File: config.mk
export PLATFORM = ihp-sg13g2
export DESIGN_NAME = llc_snoop_responder_flat
export DESIGN_NICKNAME = d
export VERILOG_FILES = /design/src/rtl/llc_snoop_responder_if.sv /design/src/rtl/llc_snoop_responder.sv /design/src/flat_wrapper.sv
export SDC_FILE = /design/constraint.sdc
export NUM_CORES = 1
export LEC_CHECK = 0
export BUFFER_PORTS_ARGS = -buffer_cell sg13g2_buf_2
export CAP_MARGIN = 20
export CORE_ASPECT_RATIO = 1.2
export CORE_MARGIN = 35
export CORE_UTILIZATION = 40
export DETAILED_ROUTE_END_ITERATION = 6
export PLACE_DENSITY_LB_ADDON = 0.12
export SLEW_MARGIN = 10
export SYNTH_ARGS = -nofsm -noshare
export SYNTH_HDL_FRONTEND = slang
export SYNTH_SLANG_ARGS = --single-unit
File: constraint.sdc
create_clock -name clk -period 2.88 [get_ports clk]
set_clock_uncertainty 0.1 [all_clocks]
set_input_delay 0.288 -clock clk [delete_from_list [all_inputs] [get_ports clk]]
set_output_delay 0.288 -clock clk [all_outputs]
set_load 0.03 [all_outputs]
File: src/rtl/llc_snoop_responder_if.sv
// Snoop, tag-array, L1-message and result signals for the LLC snoop responder.
// master: the responder; slave: the bus/tag array/L1 environment around it.
interface llc_snoop_responder_if #(
  parameter int ADDR_SIZE  = 32,
  parameter int N_WAY      = 16,
  parameter int INDEX_SIZE = 14
);
  logic                   snp_valid;
  logic                   snp_ready;
  logic [1:0]             snp_op;
  logic [ADDR_SIZE-1:0]   snp_addr;

  logic                   ta_rd_en;
  logic [INDEX_SIZE-1:0]  ta_rd_index;
  logic [N_WAY*16-1:0]    ta_rd_data;

  logic                   ta_wr_en;
  logic [INDEX_SIZE-1:0]  ta_wr_index;
  logic [3:0]             ta_wr_way;
  logic [15:0]            ta_wr_line;

  logic                   l1_msg_valid;
  logic [1:0]             l1_msg;
  logic [ADDR_SIZE-1:0]   l1_msg_addr;
  logic                   l1_msg_ready;

  logic                   res_valid;
  logic [1:0]             res_result;
  logic                   proto_err;

  modport master (
    input  snp_valid, snp_op, snp_addr, ta_rd_data, l1_msg_ready,
    output snp_ready, ta_rd_en, ta_rd_index, ta_wr_en, ta_wr_index, ta_wr_way,
           ta_wr_line, l1_msg_valid, l1_msg, l1_msg_addr, res_valid, res_result,
           proto_err
  );

  modport slave (
    output snp_valid, snp_op, snp_addr, ta_rd_data, l1_msg_ready,
    input  snp_ready, ta_rd_en, ta_rd_index, ta_wr_en, ta_wr_index, ta_wr_way,
           ta_wr_line, l1_msg_valid, l1_msg, l1_msg_addr, res_valid, res_result,
           proto_err
  );
endinterface

File: src/rtl/llc_snoop_responder.sv
// MESI snoop responder: tag lookup, state update, L1 messaging, result pulse.
// Result 3 cycles after accept plus one or more per L1 message; one snoop in flight, L1 stalls hold the FSM in MSG.
module llc_snoop_responder #(
  parameter int ADDR_SIZE   = 32,
  parameter int N_WAY       = 16,
  parameter int INDEX_SIZE  = 14,
  parameter int TAG_SIZE    = 12,
  parameter int OFFSET_SIZE = 6
) (
  input  logic                  clk,
  input  logic                  rst,
  llc_snoop_responder_if.master bus
);
  localparam int LINE_W = ADDR_SIZE - OFFSET_SIZE;

  localparam logic [1:0] OP_READ   = 2'd0;
  localparam logic [1:0] OP_WRITE  = 2'd1;
  localparam logic [1:0] OP_RWIM   = 2'd2;
  localparam logic [1:0] OP_INV    = 2'd3;
  localparam logic [1:0] MESI_M    = 2'd0;
  localparam logic [1:0] MESI_S    = 2'd2;
  localparam logic [1:0] MESI_I    = 2'd3;
  localparam logic [1:0] MSG_GET   = 2'd0;
  localparam logic [1:0] MSG_INV   = 2'd2;
  localparam logic [1:0] RES_HIT   = 2'd0;
  localparam logic [1:0] RES_HITM  = 2'd1;
  localparam logic [1:0] RES_NOHIT = 2'd2;

  typedef enum logic [2:0] {S_IDLE, S_READ, S_EVAL, S_MSG, S_RESP} state_t;

  state_t              state_q, state_d;
  logic [1:0]          op_q, op_d;
  logic [LINE_W-1:0]   line_q, line_d;
  logic                inv_pend_q, inv_pend_d;
  logic                err_q, err_d;
  logic [1:0]          res_q, res_d;
  logic                snp_ready_q, snp_ready_d;
  logic                ta_rd_en_q, ta_rd_en_d;
  logic                ta_wr_en_q, ta_wr_en_d;
  logic [3:0]          ta_wr_way_q, ta_wr_way_d;
  logic [15:0]         ta_wr_line_q, ta_wr_line_d;
  logic                l1_msg_valid_q, l1_msg_valid_d;
  logic [1:0]          l1_msg_q, l1_msg_d;
  logic                res_valid_q, res_valid_d;
  logic                proto_err_q, proto_err_d;

  logic [TAG_SIZE-1:0] snp_tag;
  logic                hit;
  logic [3:0]          hit_way;
  logic [15:0]         hit_line;

  assign snp_tag = line_q[LINE_W-1 -: TAG_SIZE];

  // Lowest matching way wins; invalid or I-state entries never hit.
  always_comb begin
    hit      = 1'b0;
    hit_way  = '0;
    hit_line = '0;
    for (int w = 0; w < N_WAY; w++) begin
      if (!hit && bus.ta_rd_data[16*w+12] && (bus.ta_rd_data[16*w+14 +: 2] != MESI_I) &&
          (bus.ta_rd_data[16*w +: TAG_SIZE] == snp_tag)) begin
        hit      = 1'b1;
        hit_way  = 4'(w);
        hit_line = bus.ta_rd_data[16*w +: 16];
      end
    end
  end

  logic [1:0]  act_res;
  logic        act_err, act_get, act_inv, act_upd;
  logic [1:0]  new_mesi;
  logic        new_dirty, new_valid;
  logic [15:0] new_line;

  always_comb begin
    act_res   = RES_NOHIT;
    act_err   = 1'b0;
    act_get   = 1'b0;
    act_inv   = 1'b0;
    new_mesi  = hit_line[15:14];
    new_dirty = hit_line[13];
    new_valid = hit_line[12];
    if (hit) begin
      case (op_q)
        OP_READ: begin
          new_mesi = MESI_S;
          if (hit_line[15:14] == MESI_M) begin
            act_res   = RES_HITM;
            new_dirty = 1'b0;
            act_get   = 1'b1;
          end else begin
            act_res = RES_HIT;
          end
        end
        OP_WRITE: act_err = 1'b1;
        OP_RWIM: begin
          act_res  = (hit_line[15:14] == MESI_M) ? RES_HITM : RES_HIT;
          act_get  = (hit_line[15:14] == MESI_M);
          act_inv  = 1'b1;
          new_mesi = MESI_I;
        end
        default: begin
          if (hit_line[15:14] == MESI_S) begin
            act_res  = RES_HIT;
            act_inv  = 1'b1;
            new_mesi = MESI_I;
          end else begin
            act_err = 1'b1;
          end
        end
      endcase
    end
    if (new_mesi == MESI_I) begin
      new_valid = 1'b0;
      new_dirty = 1'b0;
    end
    new_line = {new_mesi, new_dirty, new_valid, hit_line[11:0]};
    // Only a real change costs a tag write (READ of an S line leaves it alone).
    act_upd  = hit && (new_line != hit_line);
  end

  always_comb begin
    state_d        = state_q;
    op_d           = op_q;
    line_d         = line_q;
    inv_pend_d     = inv_pend_q;
    err_d          = err_q;
    res_d          = res_q;
    snp_ready_d    = 1'b0;
    ta_rd_en_d     = 1'b0;
    ta_wr_en_d     = 1'b0;
    ta_wr_way_d    = ta_wr_way_q;
    ta_wr_line_d   = ta_wr_line_q;
    l1_msg_valid_d = 1'b0;
    l1_msg_d       = l1_msg_q;
    res_valid_d    = 1'b0;
    proto_err_d    = 1'b0;
    case (state_q)
      S_IDLE: begin
        snp_ready_d = 1'b1;
        if (bus.snp_valid) begin
          op_d        = bus.snp_op;
          line_d      = bus.snp_addr[ADDR_SIZE-1:OFFSET_SIZE];
          snp_ready_d = 1'b0;
          ta_rd_en_d  = 1'b1;
          state_d     = S_READ;
        end
      end
      S_READ: state_d = S_EVAL;
      S_EVAL: begin
        res_d        = act_res;
        err_d        = act_err;
        ta_wr_en_d   = act_upd;
        ta_wr_way_d  = hit_way;
        ta_wr_line_d = new_line;
        if (act_get || act_inv) begin
          l1_msg_valid_d = 1'b1;
          l1_msg_d       = act_get ? MSG_GET : MSG_INV;
          inv_pend_d     = act_get && act_inv;
          state_d        = S_MSG;
        end else begin
          res_valid_d = 1'b1;
          proto_err_d = act_err;
          state_d     = S_RESP;
        end
      end
      S_MSG: begin
        l1_msg_valid_d = 1'b1;
        if (bus.l1_msg_ready) begin
          if (inv_pend_q) begin
            l1_msg_d   = MSG_INV;
            inv_pend_d = 1'b0;
          end else begin
            l1_msg_valid_d = 1'b0;
            res_valid_d    = 1'b1;
            proto_err_d    = err_q;
            state_d        = S_RESP;
          end
        end
      end
      default: begin
        snp_ready_d = 1'b1;
        state_d     = S_IDLE;
      end
    endcase
  end

  always_ff @(posedge clk or posedge rst) begin
    if (rst) begin
      state_q        <= S_IDLE;
      op_q           <= '0;
      line_q         <= '0;
      inv_pend_q     <= 1'b0;
      err_q          <= 1'b0;
      res_q          <= '0;
      snp_ready_q    <= 1'b1;
      ta_rd_en_q     <= 1'b0;
      ta_wr_en_q     <= 1'b0;
      ta_wr_way_q    <= '0;
      ta_wr_line_q   <= '0;
      l1_msg_valid_q <= 1'b0;
      l1_msg_q       <= '0;
      res_valid_q    <= 1'b0;
      proto_err_q    <= 1'b0;
    end else begin
      state_q        <= state_d;
      op_q           <= op_d;
      line_q         <= line_d;
      inv_pend_q     <= inv_pend_d;
      err_q          <= err_d;
      res_q          <= res_d;
      snp_ready_q    <= snp_ready_d;
      ta_rd_en_q     <= ta_rd_en_d;
      ta_wr_en_q     <= ta_wr_en_d;
      ta_wr_way_q    <= ta_wr_way_d;
      ta_wr_line_q   <= ta_wr_line_d;
      l1_msg_valid_q <= l1_msg_valid_d;
      l1_msg_q       <= l1_msg_d;
      res_valid_q    <= res_valid_d;
      proto_err_q    <= proto_err_d;
    end
  end

  assign bus.snp_ready    = snp_ready_q;
  assign bus.ta_rd_en     = ta_rd_en_q;
  assign bus.ta_rd_index  = line_q[INDEX_SIZE-1:0];
  assign bus.ta_wr_en     = ta_wr_en_q;
  assign bus.ta_wr_index  = line_q[INDEX_SIZE-1:0];
  assign bus.ta_wr_way    = ta_wr_way_q;
  assign bus.ta_wr_line   = ta_wr_line_q;
  assign bus.l1_msg_valid = l1_msg_valid_q;
  assign bus.l1_msg       = l1_msg_q;
  assign bus.l1_msg_addr  = {line_q, {OFFSET_SIZE{1'b0}}};
  assign bus.res_valid    = res_valid_q;
  assign bus.res_result   = res_q;
  assign bus.proto_err    = proto_err_q;
endmodule

File: src/flat_wrapper.sv
// flat-port wrapper written by rule: the top's interface ports become plain ports
module llc_snoop_responder_flat 
#(
  parameter int ADDR_SIZE   = 32,
  parameter int N_WAY       = 16,
  parameter int INDEX_SIZE  = 14,
  parameter int TAG_SIZE    = 12,
  parameter int OFFSET_SIZE = 6
)
  (clk, rst, bus_snp_valid, bus_snp_op, bus_snp_addr, bus_ta_rd_data, bus_l1_msg_ready, bus_snp_ready, bus_ta_rd_en, bus_ta_rd_index, bus_ta_wr_en, bus_ta_wr_index, bus_ta_wr_way, bus_ta_wr_line, bus_l1_msg_valid, bus_l1_msg, bus_l1_msg_addr, bus_res_valid, bus_res_result, bus_proto_err);
  llc_snoop_responder_if #(.ADDR_SIZE(ADDR_SIZE), .N_WAY(N_WAY), .INDEX_SIZE(INDEX_SIZE)) bus_i ();
  input  logic clk;
  input  logic rst;
  input wire logic [$bits(bus_i.snp_valid)-1:0] bus_snp_valid;
  input wire logic [$bits(bus_i.snp_op)-1:0] bus_snp_op;
  input wire logic [$bits(bus_i.snp_addr)-1:0] bus_snp_addr;
  input wire logic [$bits(bus_i.ta_rd_data)-1:0] bus_ta_rd_data;
  input wire logic [$bits(bus_i.l1_msg_ready)-1:0] bus_l1_msg_ready;
  output wire logic [$bits(bus_i.snp_ready)-1:0] bus_snp_ready;
  output wire logic [$bits(bus_i.ta_rd_en)-1:0] bus_ta_rd_en;
  output wire logic [$bits(bus_i.ta_rd_index)-1:0] bus_ta_rd_index;
  output wire logic [$bits(bus_i.ta_wr_en)-1:0] bus_ta_wr_en;
  output wire logic [$bits(bus_i.ta_wr_index)-1:0] bus_ta_wr_index;
  output wire logic [$bits(bus_i.ta_wr_way)-1:0] bus_ta_wr_way;
  output wire logic [$bits(bus_i.ta_wr_line)-1:0] bus_ta_wr_line;
  output wire logic [$bits(bus_i.l1_msg_valid)-1:0] bus_l1_msg_valid;
  output wire logic [$bits(bus_i.l1_msg)-1:0] bus_l1_msg;
  output wire logic [$bits(bus_i.l1_msg_addr)-1:0] bus_l1_msg_addr;
  output wire logic [$bits(bus_i.res_valid)-1:0] bus_res_valid;
  output wire logic [$bits(bus_i.res_result)-1:0] bus_res_result;
  output wire logic [$bits(bus_i.proto_err)-1:0] bus_proto_err;
  assign bus_i.snp_valid = bus_snp_valid;
  assign bus_i.snp_op = bus_snp_op;
  assign bus_i.snp_addr = bus_snp_addr;
  assign bus_i.ta_rd_data = bus_ta_rd_data;
  assign bus_i.l1_msg_ready = bus_l1_msg_ready;
  assign bus_snp_ready = bus_i.snp_ready;
  assign bus_ta_rd_en = bus_i.ta_rd_en;
  assign bus_ta_rd_index = bus_i.ta_rd_index;
  assign bus_ta_wr_en = bus_i.ta_wr_en;
  assign bus_ta_wr_index = bus_i.ta_wr_index;
  assign bus_ta_wr_way = bus_i.ta_wr_way;
  assign bus_ta_wr_line = bus_i.ta_wr_line;
  assign bus_l1_msg_valid = bus_i.l1_msg_valid;
  assign bus_l1_msg = bus_i.l1_msg;
  assign bus_l1_msg_addr = bus_i.l1_msg_addr;
  assign bus_res_valid = bus_i.res_valid;
  assign bus_res_result = bus_i.res_result;
  assign bus_proto_err = bus_i.proto_err;
  llc_snoop_responder #(.ADDR_SIZE(ADDR_SIZE), .N_WAY(N_WAY), .INDEX_SIZE(INDEX_SIZE), .TAG_SIZE(TAG_SIZE), .OFFSET_SIZE(OFFSET_SIZE)) u_core (.clk(clk), .rst(rst), .bus(bus_i));
endmodule
# ---- After elaboration in Yosys (flattened, before gate mapping)
# Index checks and enable logic that the tools add are counted.
dict set report word_totals {
  reg_bits 63
  input_bits 294
  word_cells 234
}
dict set report classes {
  n_eq_ne 45
  muxes 98
  n_reduce_logical 76
}
# cell n
set ops {}
lappend ops {{$mux W16} 16}
lappend ops {{$eq A12 B12 Y1} 16}
lappend ops {{$logic_and A1 B1 Y1} 49}
lappend ops {{$mux W1} 44}
lappend ops {{$ne A2 B2 Y1 const B} 19}
lappend ops {{$mux W4} 8}
lappend ops {{$mux W3} 8}
lappend ops {{$mux W2} 10}
lappend ops {{$pmux W1 S2} 8}
lappend ops {{$logic_not A1 Y1} 15}
lappend ops {{$pmux W3 S4} 1}
lappend ops {{$pmux W2 S2} 2}
lappend ops {{$eq A2 B2 Y1 const B} 3}
lappend ops {{$eq A3 B2 Y1 const B} 2}
lappend ops {{$pmux W2 S3} 1}
lappend ops {{$reduce_and A3 Y1} 2}
lappend ops {{$logic_not A2 Y1} 2}
lappend ops {{$ne A2 B1 Y1 const B} 2}
lappend ops {{$ne A4 B4 Y1} 1}
lappend ops {{$reduce_and A4 Y1} 1}
lappend ops {{$reduce_or A2 Y1} 2}
lappend ops {{$eq A3 B1 Y1 const B} 1}
lappend ops {{$logic_not A3 Y1} 1}
lappend ops {{$reduce_or A3 Y1} 1}
lappend ops {{other kinds (4)} 4}

# ---- Longest topological paths before layout
# Gate-level depths: netlist of the first run.
dict set report depth {
  ltp_word 88
  ltp_mapped 17
}

# ---- Worst setup path before layout of the first run
# OpenSTA, ideal clock, no wires.
dict set report synth_timing {
  kind {reg-to-reg}
  startpoint {register u_core.line_q[14]}
  endpoint {register u_core.inv_pend_q}
  setup_time_ns 0.118
  t_arrival_ns 2.083
  required_time_ns 2.662
  path_slack_ns 0.579
  stages_incl_launch_ff 16
  n_path_buf 5
  period_less_slack_ns 2.301
  path_cell_list {dfrbpq_1 > buf_16 > xnor2_1 > nand4_1 > or4_1 > buf_1 > and2_1 > buf_1 > and3_1 > buf_8 > and2_1 > a221oi_1 > and2_1 > buf_8 > nand3_1 > mux2_1}
}
dict set report synth_via {
  elab_chain_len 85
}
# element line
set synth_rtl {}
lappend synth_rtl {{start: declaration} llc_snoop_responder.sv:33} ;# logic [LINE_W-1:0] line_q, line_d;
lappend synth_rtl {{start signal: assignment} llc_snoop_responder.sv:208} ;# line_q <= line_d;
lappend synth_rtl {{$eq A12 B12 Y1} llc_snoop_responder.sv:61} ;# (bus.ta_rd_data[16*w +: TAG_SIZE] == snp_tag)) begin
lappend synth_rtl {{$logic_and A1 B1 Y1} llc_snoop_responder.sv:60} ;# if (!hit && bus.ta_rd_data[16*w+12] && (bus.ta_rd_data[16*w+14 +: 2] != MESI_I) &&
lappend synth_rtl {{$mux W1} llc_snoop_responder.sv:60}
lappend synth_rtl {{$logic_not A1 Y1} llc_snoop_responder.sv:60}
lappend synth_rtl {{$logic_and A1 B1 Y1 (3 in a row)} llc_snoop_responder.sv:60}
lappend synth_rtl {{$mux W1} llc_snoop_responder.sv:60}
lappend synth_rtl {{$logic_not A1 Y1} llc_snoop_responder.sv:60}
lappend synth_rtl {{$logic_and A1 B1 Y1 (3 in a row)} llc_snoop_responder.sv:60}
lappend synth_rtl {{(+65 left out)} n/a}
lappend synth_rtl {{$mux W16} llc_snoop_responder.sv:60}
lappend synth_rtl {{$eq A2 B2 Y1 or $logic_not A2 Y1 (tied branches)} {llc_snoop_responder.sv:103, llc_snoop_responder.sv:87, llc_snoop_responder.sv:98}}
lappend synth_rtl {{$mux W1 (on tied branches)} {llc_snoop_responder.sv:103, llc_snoop_responder.sv:87}}
lappend synth_rtl {{$pmux W1 S2} llc_snoop_responder.sv:84} ;# case (op_q)
lappend synth_rtl {{$mux W1} llc_snoop_responder.sv:83} ;# if (hit) begin
lappend synth_rtl {{$logic_and A1 B1 Y1 or $logic_or A1 B1 Y1 (tied branches)} {llc_snoop_responder.sv:159, llc_snoop_responder.sv:156}}
lappend synth_rtl {{$mux W1 or $ne A2 B1 Y1 (tied branches)} n/a}
lappend synth_rtl {{$pmux W1 S2 or $reduce_and A3 Y1 (tied branches)} n/a}
lappend synth_rtl {{end signal: assignment} llc_snoop_responder.sv:209} ;# inv_pend_q <= inv_pend_d;
lappend synth_rtl {{end: declaration} llc_snoop_responder.sv:34} ;# logic inv_pend_q, inv_pend_d;
# Several ways; a longest one is shown, not always the timed one. The select of a mux whose other input is x is not followed.
# A chain may end at the register's enable or synchronous reset.

# ---- Final worst setup path of the first run
dict set report layout_timing {
  startpoint {register u_core.line_q[15]}
  endpoint {register u_core.ta_wr_line_q[3], in the netlist u_core.bus.ta_wr_line[3]}
}
dict set report layout_via {
  elab_chain_len 78
}
# element line
set layout_rtl {}
lappend layout_rtl {{$eq A12 B12 Y1} llc_snoop_responder.sv:61}
lappend layout_rtl {{$logic_and A1 B1 Y1} llc_snoop_responder.sv:60}
lappend layout_rtl {{$mux W1} llc_snoop_responder.sv:60}
lappend layout_rtl {{$logic_not A1 Y1} llc_snoop_responder.sv:60}
lappend layout_rtl {{$logic_and A1 B1 Y1 (3 in a row)} llc_snoop_responder.sv:60}
lappend layout_rtl {{$mux W1} llc_snoop_responder.sv:60}
lappend layout_rtl {{$logic_not A1 Y1} llc_snoop_responder.sv:60}
lappend layout_rtl {{$logic_and A1 B1 Y1 (3 in a row)} llc_snoop_responder.sv:60}
lappend layout_rtl {{(+52 left out)} n/a}
lappend layout_rtl {{$logic_and A1 B1 Y1 (3 in a row)} llc_snoop_responder.sv:60}
lappend layout_rtl {{$mux W1} llc_snoop_responder.sv:60}
lappend layout_rtl {{$logic_not A1 Y1} llc_snoop_responder.sv:60}
lappend layout_rtl {{$logic_and A1 B1 Y1 (3 in a row)} llc_snoop_responder.sv:60}
lappend layout_rtl {{$mux W1} llc_snoop_responder.sv:60}
lappend layout_rtl {{$logic_not A1 Y1} llc_snoop_responder.sv:60}
lappend layout_rtl {{$logic_and A1 B1 Y1 (3 in a row)} llc_snoop_responder.sv:60}
lappend layout_rtl {{$mux W16 *} llc_snoop_responder.sv:60}
lappend layout_rtl {{end signal: assignment} llc_snoop_responder.sv:216} ;# ta_wr_line_q <= ta_wr_line_d;
lappend layout_rtl {{end: declaration} llc_snoop_responder.sv:41} ;# logic [15:0] ta_wr_line_q, ta_wr_line_d;
# Mark *: on every way between the ends. The rest lies on a longest branch, timed or not.

==> metrics, run 1 <==
Yosys reg bits=62; final setup fails=0; NumNets Final=1788; status=finished with violations; Gate Count Post-Synth=1101; Tap Cells=0; Top Ports=384; vias per cell=6.54; Finished Cell Area=18300 sq um; Leakage=1150 nW; initial core utilization=0.409; Hold Crit Depth=3; Final period util=0.964; Mapped Area=14500 sq um; First-pass DRT Iterations=5; placed cell area=17500 sq um; CTS Hold Buffers Added=0; max-fanout violation count=1; Root Driver=buf_8; Synth Flop Type=dfrbpq_1; Rel. slew slack=0.758; Worst-Skew Late Latency=300 ps; initial antenna violation count=0; commonest cells in the netlist=xnor2_1, nand2_1, buf_1, nand3_1, nand4_1; switching power share of the total=0.414; Slew @ Worst Pin=607 ps; sequential share of power=0.283; vias in the first global route=9722; post-DP HPWL=56.7 mm; synthesized area per cell=13.1 sq um; worst r2r dst=u_core.bus.ta_wr_line[3]$_DFFE_PP0P_; worst path cell trace=buf_1 > xnor2_1 > nand4_1 > nor4_1 > nor4_2 > buf_1 > and3_1 > and3_1 > buf_2 > a22oi_1 > nand3_1 > nor4_1 > a22oi_1; CTS Sinks=62; total number of vias=9778; Crit path arrival time=2820 ps; overall routing resource usage=0.118; Yosys warning count=1; final-report max-slew violation count=0; internal power=0.00392 W; switching power=0.00277 W; htree depth=4; Final Hold Fails=0; Clock Tree Buf Depth=2; DR WL/cell=41.9 um; WL final=62.6 mm; failing checks=max-fanout violations; Worst-path clk slew=30 ps; Max Cap Viol=0; CP max FO=8; Req. time, crit path=2920 ps; Core Region=35400 sq um; Synth-to-Final Area Change=26.6%; WHS Endpoint=u_core.op_q[1]$_DFFE_PP0P_; post-synth top area share=0.210; number of remaining DRC errors=0; slowest stage delay, CP=380 ps; Power Total=0.00669 W; Worst Hold Launch=bus_snp_op[1]; CTS tree=built; Tmin final=2780 ps; initial drt markers=825; clock buffer count from CTS=17; FF-to-FF setup slack=100 ps; Worst Reg2Reg Path Length in Cells=13; Inst Count DP=1472; Final Non-Filler Cells=1494; n_diodes=0; gp weighted congestion=0.636; Synth cell types=33; startpoint types=register; count leader, synth=xnor2_1; Fmax=0.360 GHz; CP max-delay cell=nor4_1; worst path bufs/invs=3; Chip Height=278 um; Die Span X=244 um; synth top area cells=dfrbpq_1, xnor2_1, nand4_1; largest net degree at the start of global routing=17; ANT nets after route=0; die area=67800 sq um; first-pass GRT wire length=83.4 mm; CP Capture Type=register; leading area contributor after synthesis=dfrbpq_1; min-delay worst type=primary input to register; row cnt=54; Comb power frac=0.543; Peak VDD IR=5.73 mV; FF-to-FF Start=u_core.line_q[15]$_DFFE_PP0P_; critical path's top delay family=simple AND/OR/NAND/NOR gates; critical path depth=13; P per Cell Area=366 nW/um^2; fill count=2243; ratio of cells with drive above 1 in the final layout=0.286; Worst Setup Path Type=register to register; crit path from=u_core.line_q[15]$_DFFE_PP0P_; clock power share=0.173; number of I/O port buffers=370; grt ovf=0; post-synthesis sequential area ratio=0.210
==> layout make-up <==
type	count	area (sq um)	share of cell area
repair buffers	487	4370	0.239
tie cells	7	50.8	0.00278
clock inverters	2	10.9	0.000595
multi-input cells	863	9760	0.534
clock buffers	17	749	0.0410
flip-flops and latches	62	3040	0.166
inverters	56	305	0.0167
==> power groups by stage <==
| stage | logic (W) | registers, W | clock network (W) |
|---|---|---|---|
| finish | 0.00364 | 0.00190 | 0.00116 |
| global placement | 0.00356 | 0.00189 | 0 |
| CTS | 0.00361 | 0.00189 | 0.00117 |
| detailed placement | 0.00360 | 0.00190 | 0 |
| global route | 0.00389 | 0.00193 | 0.00121 |
| floorplan | 0.00246 | 0.00205 | 0 |
==> tightest hold or removal path, delay by kind of cell <==
| family | cells | cell delay, ps |
|---|---|---|
| compound gates | 1 | 40 |
| buf+inv | 1 | 60 |
| simple gates | 1 | 30 |
==> repair_timing <==
action / 4_1_cts / 5_1_grt
setup buffers: 0 / 3
setup endpoints to repair: 0 / 18
resized for setup: 0 / 5
==> cell families (layout without fill, tap and decap cells) <==
logic type | Yosys count | after routing | synth area share
other | 1 | 7 | 0.000502
XOR/XNOR | 196 | 196 | 0.197
flip-flops | 62 | 62 | 0.210
AO/OA/AOI/OAI | 165 | 165 | 0.123
multiplexers | 34 | 34 | 0.0427
AND/OR/NAND/NOR | 468 | 468 | 0.311
buffers and inverters | 175 | 562 | 0.116
==> cells in the final DEF, fill, tap and decap left out, types with 37 or more instances in the layout <==
master    Yosys  final
buf_2        12    390
nand3_1      81     81
dfrbpq_1     62     62
nor2_1       37     37
nor4_1       39     37
a22oi_1      65     65
inv_1        56     58
nand4_1      69     69
nand2_1      91     91
xnor2_1     164    164
buf_1        82     85
==> through the flow <==
stage	hold WS (ps)	setup slack [ps]	util	setup TNS, ps
5_1_grt	11.5	-8.61	0.517	-9.57
3_5_place_dp	174	139	0.494	0
2_1_floorplan	149	579	-	0
4_1_cts	38.5	124	0.516	0
6_report	45.7	103	0.517	0
3_3_place_gp	170	181	0.494	0
==> flip-flops by register name, summed over array words and instances (netlist names), 2 cells and up <==
signal / cells
u_core.state_q: 3
u_core.bus.res_result: 2
u_core.bus.ta_wr_line: 16
u_core.op_q: 2
u_core.bus.ta_wr_way: 4
u_core.line_q: 26
==> how the worst max path moves through the flow <==
stage,slack (ps),to
after detailed placement,140,u_core.state_q[0]$_DFFE_PP0P_
after floorplan,580,u_core.inv_pend_q$_DFFE_PP0P_
after global placement,180,u_core.bus.ta_wr_line[0]$_DFFE_PP0P_
after CTS,120,u_core.state_q[0]$_DFFE_PP0P_
final,100,u_core.bus.ta_wr_line[3]$_DFFE_PP0P_
after global routing,-9,u_core.bus.ta_wr_line[3]$_DFFE_PP0P_
==> metal layers <==
layer	GRT usage	part of all wire	wire length [um]	vias to the layer above
Metal5	0.00160	0.0034	213	-
Metal2	0.269	0.45	28300	4618
Metal4	0.00591	0.063	3930	6
Metal3	0.200	0.48	30100	456
Metal1	-	-	-	4698
Power figures use the tool's default switching activity.
==> inputs of run 2 (changes only) <==
--- a/config.mk
+++ b/config.mk
@@ -10,6 +10,7 @@
 export CORE_ASPECT_RATIO = 1.2
 export CORE_MARGIN = 35
 export CORE_UTILIZATION = 40
+export CTS_BUF_LIST = sg13g2_buf_4 sg13g2_buf_8 sg13g2_buf_16
 export DETAILED_ROUTE_END_ITERATION = 6
 export PLACE_DENSITY_LB_ADDON = 0.12
 export SLEW_MARGIN = 10
==> constraint.sdc (replaced) <==
create_clock -name clk -period 2.7 [get_ports clk]
set_clock_uncertainty 0.1 [all_clocks]
set_input_delay 0.27 -clock clk [delete_from_list [all_inputs] [get_ports clk]]
set_output_delay 0.27 -clock clk [all_outputs]
set_load 0.02 [all_outputs]
==> metrics, run 2 (synthesis gave the netlist of run 1 again) <==
status=finished with violations; failing checks=max-fanout violations; leading cell type in the layout, fill and taps excluded=buf_2; FF+latch area=3050 sq um (+0.42%); Power Total=0.00708 W (+5.9%); clock buffer count from CTS=17 (unchanged); P per Cell Area=375 nW/um^2 (+2.6%); startpoint types=register; final setup fails=0 (unchanged); die area=67800 sq um (unchanged); Finished Cell Area=18900 sq um (+3.2%); setup TNS=0 ps (unchanged); Worst Hold Launch=bus_snp_op[1]; Worst-Skew Late Latency=290 ps (about the same); Final Non-Filler Cells=1527 (+2.2%); number of I/O port buffers=370 (unchanged); n_diodes=0 (unchanged); Worst Reg2Reg Path Length in Cells=13 (unchanged); total number of vias=9959 (+1.9%); initial antenna violation count=0 (unchanged); Root Driver=buf_8; Max Cap Viol=0 (unchanged); Worst Setup Path Type=register to register; Req. time, crit path=2760 ps (-160 ps); number of flip-flops in the largest register=26 (unchanged); CTS Sinks=62 (unchanged); max-fanout violation count=1 (unchanged); worst path cell trace=xnor2_1 > nand4_1 > nor4_2 > buf_1 > or4_1 > nor3_1 > buf_4 > a22oi_1 > nand3_1 > buf_4 > nor4_1 > buf_2 > a22oi_1; Chip Height=278 um (unchanged); WL final=62.9 mm (+0.46%); ratio of cells with drive above 1 in the final layout=0.310 (+0.0239); Hold Crit Depth=3 (unchanged); vias per cell=6.52 (-0.35%); grt ovf=0 (unchanged); Top Ports=384 (unchanged); most frequent cells in the layout=buf_2, xnor2_1, buf_1; final hold slack=49.3 ps (+3.62 ps); Slew @ Worst Pin=533 ps (-74.7 ps); crit path from=u_core.line_q[15]$_DFFE_PP0P_; gp weighted congestion=0.632 (-0.74%); htree depth=4 (unchanged); Tap Cells=0 (unchanged); CP max-delay cell=dfrbpq_1; Inst Count DP=1498 (+1.8%); WHS Endpoint=u_core.op_q[1]$_DFFE_PP0P_; Crit path arrival time=2660 ps (-160 ps); CTS tree=built; worst r2r dst=u_core.bus.ta_wr_line[9]$_DFFE_PP0P_; CP max FO=8 (unchanged); placed cell area=17800 sq um (+2.1%); first-pass GRT wire length=83.6 mm (+0.25%); Rel. slew slack=0.788 (+0.0298); Core Region=35400 sq um (unchanged); slowest stage delay, CP=300 ps (-80 ps); ANT nets after route=0 (unchanged); Tmin final=2600 ps (-177 ps); Worst-path clk slew=30 ps (about the same); row cnt=54 (unchanged); Fmax=0.385 GHz (+6.8%); post-DP HPWL=56.5 mm (-0.22%); final-report max-slew violation count=0 (unchanged); Die Span X=244 um (unchanged); Peak VDD IR=7.73 mV (+35%); CP Capture Type=register; Largest Register=u_core.line_q; DR WL/cell=41.2 um (-1.7%); area of the multi-input gates=9890 sq um (+1.3%); NumNets Final=1821 (+1.8%); initial core utilization=0.409 (unchanged); fill count=2114 (-5.8%); overall routing resource usage=0.117 (about the same); First-pass DRT Iterations=5 (unchanged); Final period util=0.963 (-0.00113); FF-to-FF setup slack=100 ps (about the same); largest net degree at the start of global routing=17 (unchanged); number of remaining DRC errors=0 (unchanged); vias in the first global route=9906 (+1.9%); min-delay worst type=primary input to register; Leakage=1150 nW (-0.41%); initial drt markers=884 (+7.2%); Final Hold Fails=0 (unchanged); Synth-to-Final Area Change=30.6%; FF-to-FF Start=u_core.line_q[15]$_DFFE_PP0P_; Clock Tree Buf Depth=2 (unchanged)
[run 2: worst max-delay path by stage]
stage | to | slack, ps | cells past startpoint
5_1_grt | u_core.bus.ta_wr_line[2]$_DFFE_PP0P_ | -10 | 13
3_3_place_gp | u_core.bus.ta_wr_line[11]$_DFFE_PP0P_ | 90 | 13
3_5_place_dp | u_core.bus.ta_wr_line[3]$_DFFE_PP0P_ | 80 | 13
6_report | u_core.bus.ta_wr_line[9]$_DFFE_PP0P_ | 100 | 13
2_1_floorplan | u_core.inv_pend_q$_DFFE_PP0P_ | 440 | 15
4_1_cts | u_core.bus.ta_wr_line[10]$_DFFE_PP0P_ | 30 | 13
[run 2: layout make-up]
class | count | share of cell area
Sequential cell | 62 | 0.162
Clock inverter | 2 | 0.000577
Timing Repair Buffer | 520 | 0.255
Inverter | 56 | 0.0162
Multi-Input combinational cell | 863 | 0.524
Tie cell | 7 | 0.00269
Clock buffer | 17 | 0.0397
[run 2: critical path, delay by kind of cell, from the launching register on]
kind | cells | cell delay [ps]
xor gates and xnor gates | 1 | 180
and+or+nand+nor | 6 | 1200
DFF | 1 | 300
buffers and inverters | 4 | 530
AOI/OAI and AO/OA | 2 | 150
[run 2: timing repair]
| action | CTS | global route |
|---|---|---|
| resized for setup | 0 | 29 |
| setup buffers | 0 | 10 |
| hold buffers | 0 | 0 |
| endpoints found under the setup margin | 0 | 29 |
[run 2: where the power goes]
group / switching (W) / total [W] / internal (W)
registers: 0.000280 / 0.00204 / 0.00176
clock network: 0.000342 / 0.00123 / 0.000887
logic: 0.00216 / 0.00381 / 0.00165
[run 2: metrics by stage]
step           setup WS (ps)   util
4_1_cts                 28.8  0.526
3_5_place_dp            76.9  0.504
2_1_floorplan            438      -
6_report                99.7  0.534
3_3_place_gp            89.1  0.504
5_1_grt                -10.0  0.534
[run 2: layer usage]
metal   track usage  up-vias  wire length (um)
Metal2        0.262     4682             28200
Metal3        0.204      500             30400
Metal4      0.00991       14              4190
Metal5            0        -                72
Metal1            -     4763                 -
==> inputs of run 3 (changes only) <==
--- a/config.mk
+++ b/config.mk
@@ -12,7 +12,7 @@
 export CORE_UTILIZATION = 40
 export CTS_BUF_LIST = sg13g2_buf_4 sg13g2_buf_8 sg13g2_buf_16
 export DETAILED_ROUTE_END_ITERATION = 6
-export PLACE_DENSITY_LB_ADDON = 0.12
+export PLACE_DENSITY = 0.65
 export SLEW_MARGIN = 10
 export SYNTH_ARGS = -nofsm -noshare
 export SYNTH_HDL_FRONTEND = slang
==> metrics, run 3 (synthesis gave the netlist of run 1 again) <==
Chip Height=278 um (unchanged); worst path bufs/invs=3 (-1); CTS tree=built; ratio of cells with drive above 1 in the final layout=0.301 (-0.00988); CTS Hold Buffers Added=0 (unchanged); Die Span X=244 um (unchanged); FF+latch area=3050 sq um (unchanged); area of the multi-input gates=9900 sq um (about the same); slowest stage delay, CP=310 ps (about the same); most frequent cells in the layout=buf_2, xnor2_1, nand2_1; overall routing resource usage=0.116 (-0.000977); row cnt=54 (unchanged); P per Cell Area=376 nW/um^2 (+0.23%); Fmax=0.386 GHz (+0.40%); fill count=2151 (+1.8%); routed wl Metal3=29.6 mm (-2.6%); Final Non-Filler Cells=1494 (-2.2%); Final period util=0.959 (-0.00381); CP Capture Type=register; worst path cell trace=buf_8 > xnor2_1 > nand4_1 > nor4_2 > a21o_1 > nor4_1 > buf_1 > buf_1 > a22oi_1 > nand3_1 > nor4_1 > a22oi_1; Crit path arrival time=2640 ps (-20 ps); first-pass GRT wire length=82.9 mm (-0.84%); Tap Cells=0 (unchanged); status=finished with violations; Top Ports=384 (unchanged); WL final=62.4 mm (-0.75%); number of remaining DRC errors=0 (unchanged); Leakage=1160 nW (+0.96%); CP max-delay cell=nor4_2; Synth-to-Final Area Change=27.8%; number of flip-flops in the largest register=26 (unchanged); gp weighted congestion=0.629 (-0.35%); number of I/O port buffers=370 (unchanged); Core Region=35400 sq um (unchanged); ANT nets after route=0 (unchanged); worst slack, placed=-16.1 ps (-92.9 ps); Worst-Skew Late Latency=290 ps (about the same); startpoint types=register; initial drt markers=903 (+2.1%); Largest Register=u_core.line_q; n_diodes=0 (unchanged); critical path's top delay family=simple AND/OR/NAND/NOR gates; Metal2 Routed Length=28.0 mm (-0.67%); Power Total=0.00695 W (-1.9%); grt ovf=0 (unchanged); clock buffer count from CTS=17 (unchanged); initial antenna violation count=0 (unchanged); max-fanout violation count=1 (unchanged); Worst-path clk slew=30 ps (about the same); failing checks=max-fanout violations; Max Cap Viol=0 (unchanged); CP max FO=8 (unchanged); vias per cell=6.57 (+0.80%); NumNets Final=1788 (-1.8%); CTS Sinks=62 (unchanged); First-pass DRT Iterations=5 (unchanged); Clock Tree Buf Depth=2 (unchanged); Root Driver=buf_8; Slew @ Worst Pin=549 ps (+15.9 ps); Inst Count DP=1468 (-2.0%); Tmin final=2590 ps (-10.3 ps); Peak VDD IR=10.9 mV (+40%); Final Hold Fails=0 (unchanged); min-delay worst type=primary input to register; initial core utilization=0.409 (unchanged); Post-Route Utilization=0.522 (-0.0114); worst path setup slack after routing=110 ps (+10.3 ps); DR WL Metal4=4.68 mm (+12%); vias in the first global route=9782 (-1.3%); largest net degree at the start of global routing=17 (unchanged); leading cell type in the layout, fill and taps excluded=buf_2; Req. time, crit path=2750 ps (about the same); total number of vias=9822 (-1.4%); final setup fails=0 (unchanged); final-report max-slew violation count=0 (unchanged); Worst Setup Path Type=register to register; Rel. slew slack=0.781 (-0.00633); htree depth=4 (unchanged); die area=67800 sq um (unchanged); DR WL/cell=41.8 um (+1.4%); post-DP HPWL=55.8 mm (-1.3%)
run 3: cell count changes in the layout (fill, tap and decap cells not counted):
cell,delta
and2_1,+2
and2_2,-2
buf_1,-10
buf_2,-13
buf_4,-2
buf_8,-8
nand2_1,+1
nand2_2,-1
nor4_1,-1
nor4_2,+1
run 3: layout make-up:
class,instances,area share
multi-input combinational,863,0.536
timing repair buffer,487,0.239
sequential,62,0.165
clock buffer,17,0.0406
inverter,56,0.0165
tie,7,0.00275
clock inverter,2,0.000590
run 3: repair_timing:
action | in CTS | in global routing
pin swaps | 1 | 5
endpoints found under the setup margin | 2 | 30
setup buffers | 0 | 7
resized for setup | 1 | 23
run 3: worst reg2reg max path, stage delays in order, from the launching register on:
cell      delay (ps)
dfrbpq_1         240
buf_8            130
xnor2_1          100
nand4_1          190
nor4_2           310
a21o_1           290
nor4_1           120
buf_1            140
buf_1            160
a22oi_1          130
nand3_1          130
nor4_1           300
a22oi_1          100
run 3: final timing paths:
check | start | end | slack, ps | cells after the start
max | u_core.line_q[23]$_DFFE_PP0P_ | u_core.bus.ta_wr_line[7]$_DFFE_PP0P_ | 110 | 12
min | bus_snp_op[1] | u_core.op_q[1]$_DFFE_PP0P_ | 40 | 3
max reg2reg | u_core.line_q[23]$_DFFE_PP0P_ | u_core.bus.ta_wr_line[7]$_DFFE_PP0P_ | 110 | 12
min reg2reg | u_core.state_q[2]$_DFFE_PP0P_ | u_core.bus.snp_ready$_DFF_PP1_ | 180 | 1
max in group asynchronous | rst | u_core.bus.ta_wr_line[1]$_DFFE_PP0P_ | 1740 | 4
min in group asynchronous | rst | u_core.line_q[14]$_DFFE_PP0P_ | 220 | 2
run 3: metrics by stage:
step / instance area (sq um) / setup TNS (ps) / hold slack (ps)
floorplan: 14500 / 0 / 149
global placement: 17500 / 0 / 176
detailed placement: 17500 / -19.6 / 177
CTS: 18200 / 0 / 13.2
global route: 18500 / -48.6 / 12.0
finish: 18500 / 0 / 40.3
run 3: power breakdown:
group | switching [W] | internal (W)
clock | 0.000349 | 0.000887
combinational | 0.00210 | 0.00155
sequential | 0.000299 | 0.00176
run 3: metal layers:
layer	global-route usage	share of wire	vias up
Metal5	0	0.0013	-
Metal4	0.0117	0.075	12
Metal3	0.198	0.47	500
Metal2	0.263	0.45	4612
Metal1	-	-	4698
